==> src/rtl/la_readout_pkg.sv <==
// Shared definitions for the logic-analyzer readout block: FSM encoding,
// default frame marker and frame-length helpers.
package la_readout_pkg;

  typedef enum logic [2:0] {
    IDLE,
    SEND_HDR,
    SEND_STS,
    RD_ADDR,
    RD_LATCH,
    SEND_WORD,
    SEND_CSUM,
    FINISH
  } state_t;

  localparam logic [7:0] HDR_BYTE_DEFAULT = 8'hA5;
  localparam int         ADDR_W_DEFAULT   = 5;

  // Header + status + four bytes per word + checksum.
  function automatic int frame_len(input int addr_w);
    return 3 + 4 * (1 << addr_w);
  endfunction

  localparam int FRAME_LEN = frame_len(ADDR_W_DEFAULT);

endpackage

==> src/rtl/la_readout_if.sv <==
// Capture-RAM read port plus byte-wide host link with a valid/ready handshake.
interface la_readout_if #(
  parameter int ADDR_W = 5
);
  logic [ADDR_W-1:0] la_ai;
  logic [31:0]       la_dout;
  logic [7:0]        la_status;
  logic [7:0]        tx_data;
  logic              tx_valid;
  logic              tx_ready;

  modport master (
    output la_ai, tx_data, tx_valid,
    input  la_dout, la_status, tx_ready
  );

  modport slave (
    input  la_ai, tx_data, tx_valid,
    output la_dout, la_status, tx_ready
  );
endinterface

==> src/rtl/la_readout.sv <==
// Streams the capture RAM to the host as one frame:
// header, status, every word MSB first, then an 8-bit running checksum.
module la_readout
  import la_readout_pkg::*;
#(
  parameter int         ADDR_W   = ADDR_W_DEFAULT,
  parameter logic [7:0] HDR_BYTE = HDR_BYTE_DEFAULT
) (
  input  logic          clk,
  input  logic          rst_n,
  input  logic          start,
  output logic          busy,
  output logic          done,
  la_readout_if.master  bus
);

  localparam logic [ADDR_W-1:0] LAST_IDX = '1;

  state_t            state_q, state_d;
  logic [ADDR_W-1:0] idx_q, idx_d;
  logic [ADDR_W-1:0] la_ai_q, la_ai_d;
  logic [1:0]        byte_cnt_q, byte_cnt_d;
  logic [31:0]       shift_q, shift_d;
  logic [7:0]        csum_q, csum_d;
  logic [7:0]        status_q, status_d;
  logic              xfer;

  assign xfer = bus.tx_valid & bus.tx_ready;

  always_ff @(posedge clk or negedge rst_n) begin
    if (!rst_n) begin
      state_q    <= IDLE;
      idx_q      <= '0;
      la_ai_q    <= '0;
      byte_cnt_q <= '0;
      shift_q    <= '0;
      csum_q     <= '0;
      status_q   <= '0;
    end else begin
      state_q    <= state_d;
      idx_q      <= idx_d;
      la_ai_q    <= la_ai_d;
      byte_cnt_q <= byte_cnt_d;
      shift_q    <= shift_d;
      csum_q     <= csum_d;
      status_q   <= status_d;
    end
  end

  always_comb begin
    state_d = state_q;
    case (state_q)
      IDLE:      if (start) state_d = SEND_HDR;
      SEND_HDR:  if (xfer)  state_d = SEND_STS;
      SEND_STS:  if (xfer)  state_d = RD_ADDR;
      RD_ADDR:              state_d = RD_LATCH;
      RD_LATCH:             state_d = SEND_WORD;
      SEND_WORD: if (xfer && byte_cnt_q == 2'd3)
                   state_d = (idx_q == LAST_IDX) ? SEND_CSUM : RD_ADDR;
      SEND_CSUM: if (xfer)  state_d = FINISH;
      FINISH:               state_d = IDLE;
      default:              state_d = IDLE;
    endcase
  end

  // Datapath: serializer, word index, checksum and the frozen status byte.
  always_comb begin
    idx_d      = idx_q;
    la_ai_d    = la_ai_q;
    byte_cnt_d = byte_cnt_q;
    shift_d    = shift_q;
    csum_d     = csum_q;
    status_d   = status_q;
    case (state_q)
      IDLE: begin
        if (start) begin
          status_d   = bus.la_status;
          csum_d     = '0;
          idx_d      = '0;
          byte_cnt_d = '0;
        end
      end
      SEND_STS: begin
        if (xfer) csum_d = csum_q + status_q;
      end
      RD_ADDR: begin
        la_ai_d = idx_q;
      end
      RD_LATCH: begin
        shift_d    = bus.la_dout;
        byte_cnt_d = '0;
      end
      SEND_WORD: begin
        if (xfer) begin
          csum_d     = csum_q + shift_q[31:24];
          shift_d    = {shift_q[23:0], 8'h00};
          byte_cnt_d = byte_cnt_q + 2'd1;
          if (byte_cnt_q == 2'd3 && idx_q != LAST_IDX) idx_d = idx_q + 1'b1;
        end
      end
      default: ;
    endcase
  end

  // The address is presented combinationally in RD_ADDR so data is ready in RD_LATCH.
  always_comb begin
    bus.tx_valid = 1'b0;
    bus.tx_data  = 8'h00;
    bus.la_ai    = (state_q == RD_ADDR) ? idx_q : la_ai_q;
    busy         = (state_q != IDLE);
    done         = (state_q == FINISH);
    case (state_q)
      SEND_HDR: begin
        bus.tx_valid = 1'b1;
        bus.tx_data  = HDR_BYTE;
      end
      SEND_STS: begin
        bus.tx_valid = 1'b1;
        bus.tx_data  = status_q;
      end
      SEND_WORD: begin
        bus.tx_valid = 1'b1;
        bus.tx_data  = shift_q[31:24];
      end
      SEND_CSUM: begin
        bus.tx_valid = 1'b1;
        bus.tx_data  = csum_q;
      end
      default: ;
    endcase
  end

endmodule

==> src/flat_wrapper.sv <==
// flat-port wrapper written by rule: the top's interface ports become plain ports
module la_readout_flat import la_readout_pkg::*;
#(
  parameter int         ADDR_W   = ADDR_W_DEFAULT,
  parameter logic [7:0] HDR_BYTE = HDR_BYTE_DEFAULT
)
  (clk, rst_n, start, busy, done, bus_la_ai, bus_tx_data, bus_tx_valid, bus_la_dout, bus_la_status, bus_tx_ready);
  la_readout_if #(.ADDR_W(ADDR_W)) bus_i ();
  input  logic clk;
  input  logic rst_n;
  input  logic start;
  output logic busy;
  output logic done;
  output wire logic [$bits(bus_i.la_ai)-1:0] bus_la_ai;
  output wire logic [$bits(bus_i.tx_data)-1:0] bus_tx_data;
  output wire logic [$bits(bus_i.tx_valid)-1:0] bus_tx_valid;
  input wire logic [$bits(bus_i.la_dout)-1:0] bus_la_dout;
  input wire logic [$bits(bus_i.la_status)-1:0] bus_la_status;
  input wire logic [$bits(bus_i.tx_ready)-1:0] bus_tx_ready;
  assign bus_la_ai = bus_i.la_ai;
  assign bus_tx_data = bus_i.tx_data;
  assign bus_tx_valid = bus_i.tx_valid;
  assign bus_i.la_dout = bus_la_dout;
  assign bus_i.la_status = bus_la_status;
  assign bus_i.tx_ready = bus_tx_ready;
  la_readout #(.ADDR_W(ADDR_W), .HDR_BYTE(HDR_BYTE)) u_core (.clk(clk), .rst_n(rst_n), .start(start), .busy(busy), .done(done), .bus(bus_i));
endmodule
==> config.mk <==
export PLATFORM = ihp-sg13g2
export DESIGN_NAME = la_readout_flat
export DESIGN_NICKNAME = d
export VERILOG_FILES = /design/src/rtl/la_readout_pkg.sv /design/src/rtl/la_readout_if.sv /design/src/rtl/la_readout.sv /design/src/flat_wrapper.sv
export SDC_FILE = /design/constraint.sdc
export NUM_CORES = 1
export LEC_CHECK = 0
export BUFFER_PORTS_ARGS = -buffer_cell sg13g2_buf_2
export CORE_ASPECT_RATIO = 0.75
export CORE_UTILIZATION = 40
export CTS_BUF_LIST = sg13g2_buf_16
export DETAILED_ROUTE_END_ITERATION = 8
export GPL_TIMING_DRIVEN = 1
export PLACE_DENSITY_LB_ADDON = 0.05
export SYNTH_ARGS = -nofsm -noshare
export SYNTH_HDL_FRONTEND = slang
export SYNTH_SLANG_ARGS = --single-unit
export TNS_END_PERCENT = 10
==> constraint.sdc <==
create_clock -name clk -period 1.45 [get_ports clk]
set_input_delay 0.145 -clock clk [delete_from_list [all_inputs] [get_ports clk]]
set_output_delay 0.145 -clock clk [all_outputs]
set_load 0.02 [all_outputs]
Yosys cells after proc, flatten, opt, wreduce, memory -nomap -nowiden
Cells that the tools add are included.

word-level totals
  word-level logic and storage cells = 67
  register bits = 63
  output and inout port bits = 16
  bits of input ports = 44

operators by class
  bitwise operators = 1
  muxes and demuxes = 23
  add/subtract/negate cells = 4
  equal/unequal tests = 17
  reductions and logical operators = 15

operator list
  cell                 count
  $pmux 32 s2          1
  $mux 32              1
  $pmux 8 s4           1
  $mux 8               3
  $pmux 3 s8           1
  $pmux 8 s3           1
  $mux 5               4
  $mux 3               6
  $add 8x8->8          2
  $eq 3x3->1 const B   4
  $ne 2x1->1 const B   6
  $pmux 5 s2           1
  $reduce_bool 3->1    3
  $reduce_and 4->1     2
  $eq 3x2->1 const B   2
  $pmux 2 s3           1
  $add 5x1->5 const B  1
  $eq 5x5->1 const B   1
  $ne 5x5->1 const B   1
  $reduce_and 5->1     1
  $mux 2               2
  $reduce_and 2->1     2
  $reduce_bool 2->1    2
  $reduce_or 4->1      1
  9 further kinds      10

Depth between registers and ports, before layout
Gate-level depths: netlist (run 1).

  depth in word-level cells = 7
  depth in mapped cells = 12
  depth with buffers taken out = 8

Worst setup path after synthesis (run 1)
OpenSTA, ideal clock, no wires.

  path kind = reg-to-reg
  start = reg u_core.state_q[2]
  end = reg u_core.csum_q[6]
  slack = -10 ps
  path buffers = 4
  period minus slack after synthesis = 1,460 ps
  data required time = 1,329 ps
  library setup time = 121 ps
  arrival = 1,338 ps
  cell stages (with the launch flop) = 13
  cells stage by stage = dfrbpq_1 -> buf_8 -> nand3b_1 -> buf_4 -> mux2_1 -> buf_4 -> nor3_2 -> or3_1 -> buf_2 -> or4_1 -> and4_1 -> a21oi_1 -> nand3b_1

on the way
  longest elaborated chain between the ends = 6
  elaborated cells between the ends (all ways) = 14
  classes of those cells = eq/ne (7); mux (2); bitwise (1); reduce/logical (4)

RTL lines
  what                                line               text
  start, declared                     la_readout.sv:19   state_t state_q, state_d;
  start signal, assigned              la_readout.sv:40   state_q <= state_d;
  $eq 3x1->1 (tied with other cells)  la_readout.sv:112  case (state_q)
  $reduce_or 4->1 (no source line)    --
  $mux 1                              la_readout.sv:112
  $and 1x1->1                         la_readout.sv:28   assign xfer = bus.tx_valid & bus.tx_ready;
  $ne 2x1->1 (no source line)         --
  $reduce_and 4->1 (no source line)   --
  end signal, assigned                la_readout.sv:45   csum_q <= csum_d;
  end, declared                       la_readout.sv:24   logic [7:0] csum_q, csum_d;

Several ways; a longest one is shown, not always the timed one.
A chain may end at the register's enable or synchronous reset.

Worst setup path in the final report (run 1)
  start = reg u_core.state_q[1]
  end = reg u_core.csum_q[6]

Same word-level chain as after synthesis.

==> run_results.csv, run 1 <==
group,metric,value,unit
logic_synthesis,synth.largest_area_cell,"dfrbpq_1",
die,io_pins,60,
cells_and_area,syn_to_final_growth,27.2,%
min_path,min_to,"u_core.shift_q[4]",
power,power,9330,µW
logic_synthesis,yosysWarnings,1,
route,routed_wl,13400,µm
die,die_x,184,µm
die,n_tap_cell,0,
critical_path,endpoint_kind,"flop",
min_path,worstHoldPathCells,3,
power,pwr_density_cell,1100,nW/µm²
critical_path,crit_arrival,1.59,ns
logic_synthesis,ys_seq_area_share,46.4,%
clocking,cts.clk_slew.worst_paths,0.02,ns
cells_and_area,layout.nets,553,
route,dr_wl_metal4,77,µm
critical_path,r2r_cells,11,
timing,drv_slew,0,
logic_synthesis,ys_top_cells_by_count,"68 x mux2_1, 63 x dfrbpq_1, 33 x o21ai_1, 25 x nor2_1, 24 x inv_1",
min_path,worstHoldPathType,"primary input to flop",
die,coreArea,16300,µm²
cells_and_area,drive_gt1_share,23.8,%
logic_synthesis,synth_nets,427,
min_path,hp-start,"bus_la_dout[4]",
timing,tightest_slew,0.233,ns
cells_and_area,final_core_util,52.1,%
logic_synthesis,yosysMostFrequentCell,"mux2_1",
die,initial_core_util,40.9,%
cells_and_area,multi_input_area,3160,µm²
logic_synthesis,synth-main-ff-cell,"dfrbpq_1",
die,rows,29,
timing,period_needed,1.50,ns
timing,slew_headroom,90.7,%
cells_and_area,antenna_cells,0,
route,drcViolationCount,0,
global_routing,grtUsageTotal,6.94,%
logic_synthesis,synth_cell_types,31,
timing,fanout_violations,1,
logic_synthesis,avgSynthCellArea,17.4,µm²
critical_path,r2r_slack,-0.05,ns
logic_synthesis,syn-instance-count,383,
power,vdd_ir_drop_max,12.5,mV
outcome,status,"finished, violations left",
critical_path,cp-startpoint,"u_core.state_q[1]",
outcome,violations,"fanout limit, setup timing",
power,p_clk_share,25.0,%
power,seqPwrFrac,39.8,%
power,comb_power_share,35.3,%
global_routing,grt_max_degree,17,
timing,fin_worst_skew,0.00556,ns
clocking,cts_buffers,17,
timing,min_period_over_period,103,%
power,power_leakage,0.547,µW
power,power.share.switching,27.8,%
timing,hold_viol,0,
critical_path,cp-start-kind,"flop",
timing,fmax,0.666,GHz
placement,port_buffers,59,
clocking,cts.sinks,63,
global_routing,grt_pass1_vias,3391,
logic_synthesis,ys_top_cells_by_area,"dfrbpq_1 46%, mux2_1 19%, o21ai_1 4.5%",
clocking,cts_buffer_depth,2,
power,p_switching,2590,µW
die,die_y,147,µm
placement,pre_cts_slack,-0.105,ns
clocking,cts_root_buffer,"buf_16",
critical_path,cp.required,1.54,ns
route,dr_total_vias,3047,
clocking,clk_latency,0.21,ns
global_routing,antenna_found_initial,0,
timing,fin_ws,-0.0506,ns
global_routing,grt_overflow,0,
logic_synthesis,synth_top_area_share,46.4,%
logic_synthesis,synth_seq_cells,63,
die,dieArea,27000,µm²
critical_path,critPathKind,"flop to flop",
timing,finalSetupViolations,3,
logic_synthesis,syn_area,6660,µm²
route,wl_metal2,6790,µm
critical_path,cp_max_fo,8,
route,wl_metal3,6500,µm
cells_and_area,seqCellArea,3090,µm²
timing,rsz0062_at_grt,"true",
route,wire_per_inst,26.3,µm
placement,dp_hpwl,10300,µm
route,drt_pass1_iterations,4,
power,p_int,6740,µW
route,viasPerCell,6.00,
route,ant_nets,0,
route,drt_iter0_drc,133,
run,drv_cap,0,
global_routing,grt_pass1_wl,21200,µm
critical_path,r2r_end,"u_core.csum_q[6]",
critical_path,rr_startpoint,"u_core.state_q[1]",
clocking,cts_max_level,4,
placement,gp_congestion,0.475,
clocking,cts_tree,"built",
cells_and_area,nFillCells,924,
[cell type report]
class	instances	share of cell area, %
sequential	63	36.5
multi-input combinational	263	37.4
inverter	24	1.56
clock inverter	1	0.0643
clock buffer	17	9.11
timing repair buffer	140	15.4
[timing repair]
item | in CTS | in global routing
endpoints found under the setup margin | 25 | 37
pin swaps | 0 | 6
setup buffers | 2 | 5
hold buffers | 0 | 0
endpoints found under the hold margin | 0 | 0
resized for setup | 11 | 23
[logic make-up after synthesis]
family / after synthesis / synth area share (%)
xor+xnor: 6 / 1.31
simple gates: 107 / 14.3
mux: 69 / 19.1
flops: 63 / 46.4
compound gates: 81 / 12.1
buf+inv: 57 / 6.79
[per-layer routing]
layer	global-route usage [%]	vias up	share of wire, %
Metal4	0	0	0.58
Metal1	-	1642	-
Metal5	0	-	0
Metal3	12.2	26	49
Metal2	15.9	1379	51
[stage by stage]
| stage | hold slack, ns | setup TNS, ns | instances | cell area [µm²] |
|---|---|---|---|---|
| 2_1_floorplan | 0.242 | 0 | 383 | 6680 |
| 3_3_place_gp | 0.280 | -0.284 | 483 | 7520 |
| 3_5_place_dp | 0.304 | -0.783 | 483 | 7520 |
| 4_1_cts | 0.0907 | -0.459 | 503 | 8350 |
| 5_1_grt | 0.103 | -0.459 | 508 | 8460 |
| 6_report | 0.108 | -0.0531 | 508 | 8460 |
[worst max-delay path: stages, from the launching register on]
cell and delay, ns:
dfrbpq_1 0.17, nand3b_1 0.11, buf_4 0.10, mux2_2 0.16, buf_2 0.09, nor3_2 0.03, or3_2 0.24, buf_1 0.09
or4_1 0.15, and4_1 0.10, a21oi_1 0.07, nand3b_1 0.08
[power groups by stage]
stage                     Sequential [µW]  Combinational [µW]  Clock, µW
final                                3710                3290       2330
after global routing                 3780                3610       2430
after CTS                            3710                3160       2360
after detailed placement             3730                3080          0
after global placement               3730                3050          0
after floorplan                      3580                2340          0
[cells in the final DEF (no fill, tap or decap), types with 7 or more instances in the layout]
cell	synthesis	layout
o21ai_1	33	33
nand2_1	23	23
or2_1	7	7
inv_1	24	24
buf_16	0	17
buf_2	6	78
nor3_1	9	7
a21oi_1	19	19
mux2_1	68	65
buf_4	3	7
nor2_1	25	22
buf_1	21	49
nand2b_1	11	11
a22oi_1	22	22
dfrbpq_1	63	63
[how the worst max path moves through the flow]
stage	endpoint	depth (start not counted)
finish	u_core.csum_q[6]	11
global route	u_core.csum_q[6]	11
CTS	bus_la_ai[4]	7
detailed placement	u_core.csum_q[6]	10
global placement	u_core.csum_q[6]	10
floorplan	u_core.csum_q[6]	12
[sequential cells by signal, summed over array words and instances, names as in the netlist]
| register | count |
|---|---|
| u_core.csum_q | 8 |
| u_core.shift_q | 32 |
| u_core.status_q | 8 |
| u_core.idx_q | 5 |
| u_core.state_q | 3 |
| u_core.byte_cnt_q | 2 |
| u_core.la_ai_q | 5 |
(Power assumes the default switching activity.)
==> run 2, diff against run 1 <==
- SKIP_CTS_REPAIR_TIMING: not set -> 1
==> run 2 against run 1 <==
  * The flow still finishes with violations (fanout limit, setup timing)
  * Global-route usage about the same
  * Sequential power barely moved
  * Power grew 0.64%
  * Non-clock buffer count did not move
  * Setup slack about the same
  * Critical path type unchanged
  * Critical endpoint unchanged
  * Largest cell class unchanged
  * Largest power group unchanged
==> run_results.csv, run 2 (synthesis results as in run 1) <==
group,metric,value,unit
timing,slew_headroom,90.7,%
critical_path,cp.required,1.54,ns
timing,fanout_violations,1,
cells_and_area,seqCellArea,3090,µm²
outcome,violations,"fanout limit, setup timing",
clocking,cts_root_buffer,"buf_16",
cells_and_area,top_regs,"u_core.shift_q (32), u_core.csum_q (8), u_core.status_q (8)",
route,drcViolationCount,0,
power,power_leakage,0.546,µW
route,drt_pass1_iterations,4,
cells_and_area,layout.nets,553,
global_routing,grt_pass1_wl,21000,µm
die,die_y,147,µm
timing,fin_ws,-0.0504,ns
route,drt_iter0_drc,125,
critical_path,r2r_cells,10,
cells_and_area,final_core_util,52.2,%
min_path,worstHoldPathType,"primary input to flop",
critical_path,r2r_end,"u_core.csum_q[6]",
clocking,cts_buffer_depth,2,
global_routing,grt_max_degree,17,
power,pwr_density_cell,1100,nW/µm²
cells_and_area,final_common_cell,"buf_2",
placement,gp_congestion,0.475,
timing,drv_slew,0,
die,rows,29,
route,routed_wl,13400,µm
timing,fin_worst_skew,0.00408,ns
timing,rsz0062_at_grt,"true",
clocking,cts_buffers,17,
die,coreArea,16300,µm²
die,die_x,184,µm
route,wire_per_inst,26.5,µm
critical_path,endpoint_kind,"flop",
timing,fmax,0.666,GHz
clocking,cts_tree,"built",
timing,tightest_slew,0.233,ns
die,n_tap_cell,0,
global_routing,grt_pass1_vias,3378,
clocking,cts.clk_slew.worst_paths,0.02,ns
critical_path,cp-startpoint,"u_core.state_q[1]",
cells_and_area,antenna_cells,0,
cells_and_area,drive_gt1_share,24.4,%
cells_and_area,syn_to_final_growth,27.6,%
route,dr_total_vias,3045,
critical_path,crit_end,"u_core.csum_q[6]",
critical_path,cp_max_fo,8,
timing,min_period_over_period,103,%
placement,dp_hpwl,10300,µm
outcome,status,"finished, violations left",
route,viasPerCell,5.99,
cells_and_area,largest_reg_flops,32,
cells_and_area,multi_input_area,3180,µm²
die,io_pins,60,
global_routing,antenna_found_initial,0,
timing,hold_viol,0,
critical_path,critPathKind,"flop to flop",
die,initial_core_util,40.9,%
run,drv_cap,0,
critical_path,cp-start-kind,"flop",
cells_and_area,final_cell_mix,"77 x buf_2, 65 x mux2_1, 63 x dfrbpq_1, 49 x buf_1, 33 x o21ai_1",
timing,finalSetupViolations,3,
route,ant_nets,0,
clocking,cts.sinks,63,
global_routing,grt_overflow,0,
power,power,9390,µW
die,dieArea,27000,µm²
placement,port_buffers,59,
clocking,clk_latency,0.21,ns
critical_path,rr_startpoint,"u_core.state_q[1]",
timing,period_needed,1.50,ns
critical_path,r2r_slack,-0.05,ns
power,vdd_ir_drop_max,12.5,mV
critical_path,crit_arrival,1.59,ns
clocking,cts_max_level,4,
cells_and_area,top_register,"u_core.shift_q",
global_routing,grtUsageTotal,6.90,%
cells_and_area,nFillCells,922,
## run 2: worst min-delay path by stage
stage                                      end  slack (ns)  depth (start not counted)         startpoint
after floorplan           u_core.byte_cnt_q[0]        0.24                          0              rst_n
after global placement       u_core.la_ai_q[4]        0.28                          2  u_core.la_ai_q[4]
after detailed placement     u_core.la_ai_q[4]        0.30                          2  u_core.la_ai_q[4]
after CTS                    u_core.shift_q[4]        0.09                          3     bus_la_dout[4]
after global routing         u_core.shift_q[4]        0.10                          3     bus_la_dout[4]
final                        u_core.shift_q[4]        0.11                          3     bus_la_dout[4]
## run 2: metal layers
metal	share of wire [%]	track usage, %	routed length (µm)
Metal2	51	15.7	6840
Metal4	0.79	0	106
Metal5	0	0	0
Metal3	48	12.2	6500
## run 2: final cells by class
| cell class | instances | area share [%] |
|---|---|---|
| timing repair buffer | 140 | 15.5 |
| sequential | 63 | 36.3 |
| multi-input combinational | 263 | 37.4 |
| clock buffer | 17 | 9.08 |
| clock inverter | 1 | 0.0641 |
| inverter | 24 | 1.56 |
## run 2: critical path: stages (launching register included)
cell	delay, ns
dfrbpq_1	0.17
nand3b_1	0.11
buf_4	0.10
mux2_2	0.16
buf_2	0.09
nor3_2	0.03
or3_2	0.24
o21ai_1	0.10
and4_1	0.21
nand4_1	0.11
nand3b_1	0.06
## run 2: power breakdown
part | total (µW) | internal (µW) | switching, µW
logic | 3350 | 1720 | 1620
registers | 3710 | 3370 | 345
clock network | 2330 | 1690 | 639
## run 2: through the flow
| step | area [µm²] | worst slack (ns) | hold slack (ns) | TNS, ns | cells |
|---|---|---|---|---|---|
| 6_report | 8500 | -0.0504 | 0.109 | -0.0946 | 508 |
| 5_1_grt | 8500 | -0.138 | 0.103 | -0.568 | 508 |
| 4_1_cts | 8290 | -0.107 | 0.0907 | -1.79 | 501 |
| 3_5_place_dp | 7520 | -0.105 | 0.304 | -0.783 | 483 |
| 3_3_place_gp | 7520 | -0.0771 | 0.280 | -0.284 | 483 |
| 2_1_floorplan | 6680 | 0.00394 | 0.242 | 0 | 383 |
==> run 3, diff against run 2 <==
--- a/config.mk
+++ b/config.mk
@@ -6,4 +6,5 @@
 export NUM_CORES = 1
 export LEC_CHECK = 0
+export ABC_AREA = 1
 export BUFFER_PORTS_ARGS = -buffer_cell sg13g2_buf_2
 export CORE_ASPECT_RATIO = 0.75
==> constraint.sdc (replaced) <==
create_clock -name clk -period 1.45 [get_ports clk]
set_input_delay 0.29 -clock clk [delete_from_list [all_inputs] [get_ports clk]]
set_output_delay 0.29 -clock clk [all_outputs]
set_load 0.02 [all_outputs]
==> run 3 against run 2 <==
  * The run still ends with fanout limit, setup timing unresolved
  * Setup slack got worse by 0.0047 ns
  * Via count decreased by 1.1%
  * Largest power group unchanged
  * First-iteration DRC count decreased by 4.0%
  * Power decreased by 11%
==> run_results.csv, run 3 <==
group,metric,value,unit
outcome,status,"finished, violations left",
outcome,violations,"fanout limit, setup timing",
min_path,min_to,"u_core.status_q[7]",
die,dieArea,24800,µm²
timing,fin_setup_tns,-0.0551,ns
power,vdd_ir_drop_max,17.1,mV
route,drt_iter0_drc,120,
clocking,cts.sinks,63,
cells_and_area,final_core_util,54.9,%
global_routing,grt_overflow,0,
global_routing,grt_pass1_vias,3160,
critical_path,cp-start-kind,"flop",
timing,fin_ws,-0.0551,ns
logic_synthesis,synth-main-ff-cell,"dfrbpq_1",
critical_path,cp_max_fo,7,
die,io_pins,60,
placement,port_buffers,59,
logic_synthesis,ys_top_cells_by_area,"dfrbpq_1 52%, o21ai_1 14%, nand2_1 11%",
die,rows,27,
clocking,cts.clk_slew.worst_paths,0.02,ns
logic_synthesis,avgSynthCellArea,14.7,µm²
route,viasPerCell,5.44,
timing,hold_viol,0,
logic_synthesis,synth_top_area_share,51.7,%
global_routing,grt_pass1_wl,18700,µm
clocking,cts_max_level,4,
logic_synthesis,ys_seq_area_share,51.7,%
timing,rsz0062_at_grt,"true",
logic_synthesis,synth_nets,450,
min_path,hp-start,"bus_la_status[7]",
timing,min_period_over_period,104,%
global_routing,grtUsageTotal,6.69,%
route,drt_pass1_iterations,4,
run,drv_cap,0,
critical_path,cp.required,1.54,ns
clocking,cts_buffers,17,
placement,gp_congestion,0.481,
cells_and_area,final_common_cell,"o21ai_1",
critical_path,r2r_slack,-0.06,ns
logic_synthesis,muxShareOfSynthArea,0.911,%
logic_synthesis,synth.largest_area_cell,"dfrbpq_1",
cells_and_area,drive_gt1_share,22.4,%
timing,drv_slew,0,
critical_path,cp-startpoint,"u_core.state_q[1]",
clocking,cts_root_buffer,"buf_16",
route,wl_metal2,6040,µm
clocking,cts_buffer_depth,2,
timing,period_needed,1.51,ns
min_path,worstHoldPathType,"primary input to flop",
power,power_leakage,0.451,µW
route,routed_wl,11900,µm
logic_synthesis,yosysMostFrequentCell,"o21ai_1",
timing,slew_headroom,89.4,%
cells_and_area,layout.nets,584,
route,wire_per_inst,21.5,µm
cells_and_area,syn_to_final_growth,31.9,%
logic_synthesis,ys_top_cells_by_count,"90 x o21ai_1, 89 x nand2_1, 63 x dfrbpq_1, 37 x inv_1, 25 x nand2b_1",
cells_and_area,final_cell_mix,"90 x o21ai_1, 84 x nand2_1, 70 x buf_2, 61 x dfrbpq_1, 54 x buf_1",
cells_and_area,top_register,"u_core.shift_q",
cells_and_area,top_regs,"u_core.shift_q (32), u_core.csum_q (8), u_core.status_q (8)",
critical_path,crit_arrival,1.59,ns
logic_synthesis,syn-instance-count,406,
critical_path,r2r_end,"u_core.csum_q[7]",
logic_synthesis,syn_area,5970,µm²
clocking,cts_tree,"built",
logic_synthesis,synth_seq_cells,63,
global_routing,grt_max_degree,17,
die,die_y,141,µm
route,drcViolationCount,0,
min_path,worstHoldPathCells,3,
timing,fmax,0.664,GHz
logic_synthesis,synth_compound_area_share,17.1,%
route,wl_metal3,5680,µm
route,dr_total_vias,3010,
logic_synthesis,synth-simple-area-share,22.3,%
critical_path,r2r_cells,17,
timing,finalSetupViolations,1,
route,ant_nets,0,
timing,fanout_violations,1,
timing,tightest_slew,0.266,ns
critical_path,critPathKind,"flop to flop",
logic_synthesis,synth_comb_area_leader,"simple AND/OR/NAND/NOR gates",
die,coreArea,14400,µm²
clocking,clk_latency,0.21,ns
die,n_tap_cell,0,
critical_path,endpoint_kind,"flop",
placement,dp_hpwl,9150,µm
power,pwr_density_cell,1060,nW/µm²
cells_and_area,largest_reg_flops,32,
timing,fin_worst_skew,0.00405,ns
die,die_x,176,µm
global_routing,antenna_found_initial,0,
critical_path,rr_startpoint,"u_core.state_q[1]",
route,dr_wl_metal4,157,µm
logic_synthesis,yosysWarnings,1,
logic_synthesis,synthXorXnorAreaFrac,1.46,%
cells_and_area,antenna_cells,0,
logic_synthesis,synth_cell_types,24,
die,initial_core_util,41.6,%
## run 3: cell types whose count changed after synthesis, moves of 5 or more
cell,before,now
a22oi_1,22,3
buf_2,6,1
and2_1,6,0
nor2_1,25,14
nand3_1,5,14
nand2b_1,11,25
nor3_1,9,3
buf_1,21,13
nand2_2,0,11
or2_1,7,0
nand2_1,23,89
inv_1,24,37
mux2_1,68,3
o21ai_1,33,90
## run 3: stage by stage
step	cell area, µm²	worst slack, ns	hold slack [ns]	std cells	total power [µW]
after global routing	7880	-0.167	0.234	553	8840
after floorplan	5980	0.0163	0.268	406	5040
after CTS	7790	-0.112	0.224	548	8350
after global placement	6930	-0.0102	0.280	516	5890
final	7880	-0.0551	0.249	553	8350
after detailed placement	6930	-0.0785	0.283	516	5920
## run 3: cells by family (layout without fill, tap and decap cells)
group,count (synthesis),after routing
compound gates,112,112
simple gates,164,164
buf+inv,58,205
xor+xnor,6,6
mux,3,3
flops,63,63
## run 3: worst max-delay path: stages (launching register included)
cell and delay [ns]:
dfrbpq_2 0.20, inv_2 0.03, nand3_1 0.05, buf_4 0.12, inv_8 0.03, buf_2 0.10
o21ai_1 0.15, xnor2_1 0.15, nand2_2 0.08, nand2_2 0.04, nand2_2 0.05, nand2_2 0.04
nand2_2 0.05, nand2_2 0.05, nand2_2 0.06, nand3_1 0.05, nand3_1 0.08, nand2_1 0.05
## run 3: where the power goes
part / total [µW] / switching (µW) / internal (µW)
Combinational: 2350 / 1390 / 951
Clock: 2390 / 672 / 1720
Sequential: 3620 / 246 / 3370
Total: 8350 / 2310 / 6040
## run 3: worst max-delay path by stage
stage	endpoint	depth (start not counted)	slack (ns)
2_1_floorplan	u_core.csum_q[7]	20	0.02
3_3_place_gp	u_core.csum_q[7]	19	-0.01
3_5_place_dp	u_core.csum_q[7]	16	-0.08
4_1_cts	bus_tx_data[0]	7	-0.11
5_1_grt	u_core.csum_q[7]	19	-0.17
6_report	u_core.csum_q[7]	17	-0.06
## run 3: layer usage
metal	track usage, %	vias to the layer above	share of wire (%)
Metal1	-	1660	-
Metal2	15.1	1308	51
Metal3	12.0	40	48
Metal4	0	2	1.3
Metal5	0	-	0.13
## run 3: area by class of cell
| cell class | instances | area, µm² |
|---|---|---|
| clock buffer | 17 | 771 |
| clock inverter | 15 | 81.6 |
| fill | 862 | 6480 |
| inverter | 42 | 254 |
| multi-input combinational | 285 | 2530 |
| sequential | 63 | 3090 |
| timing repair buffer | 131 | 1160 |
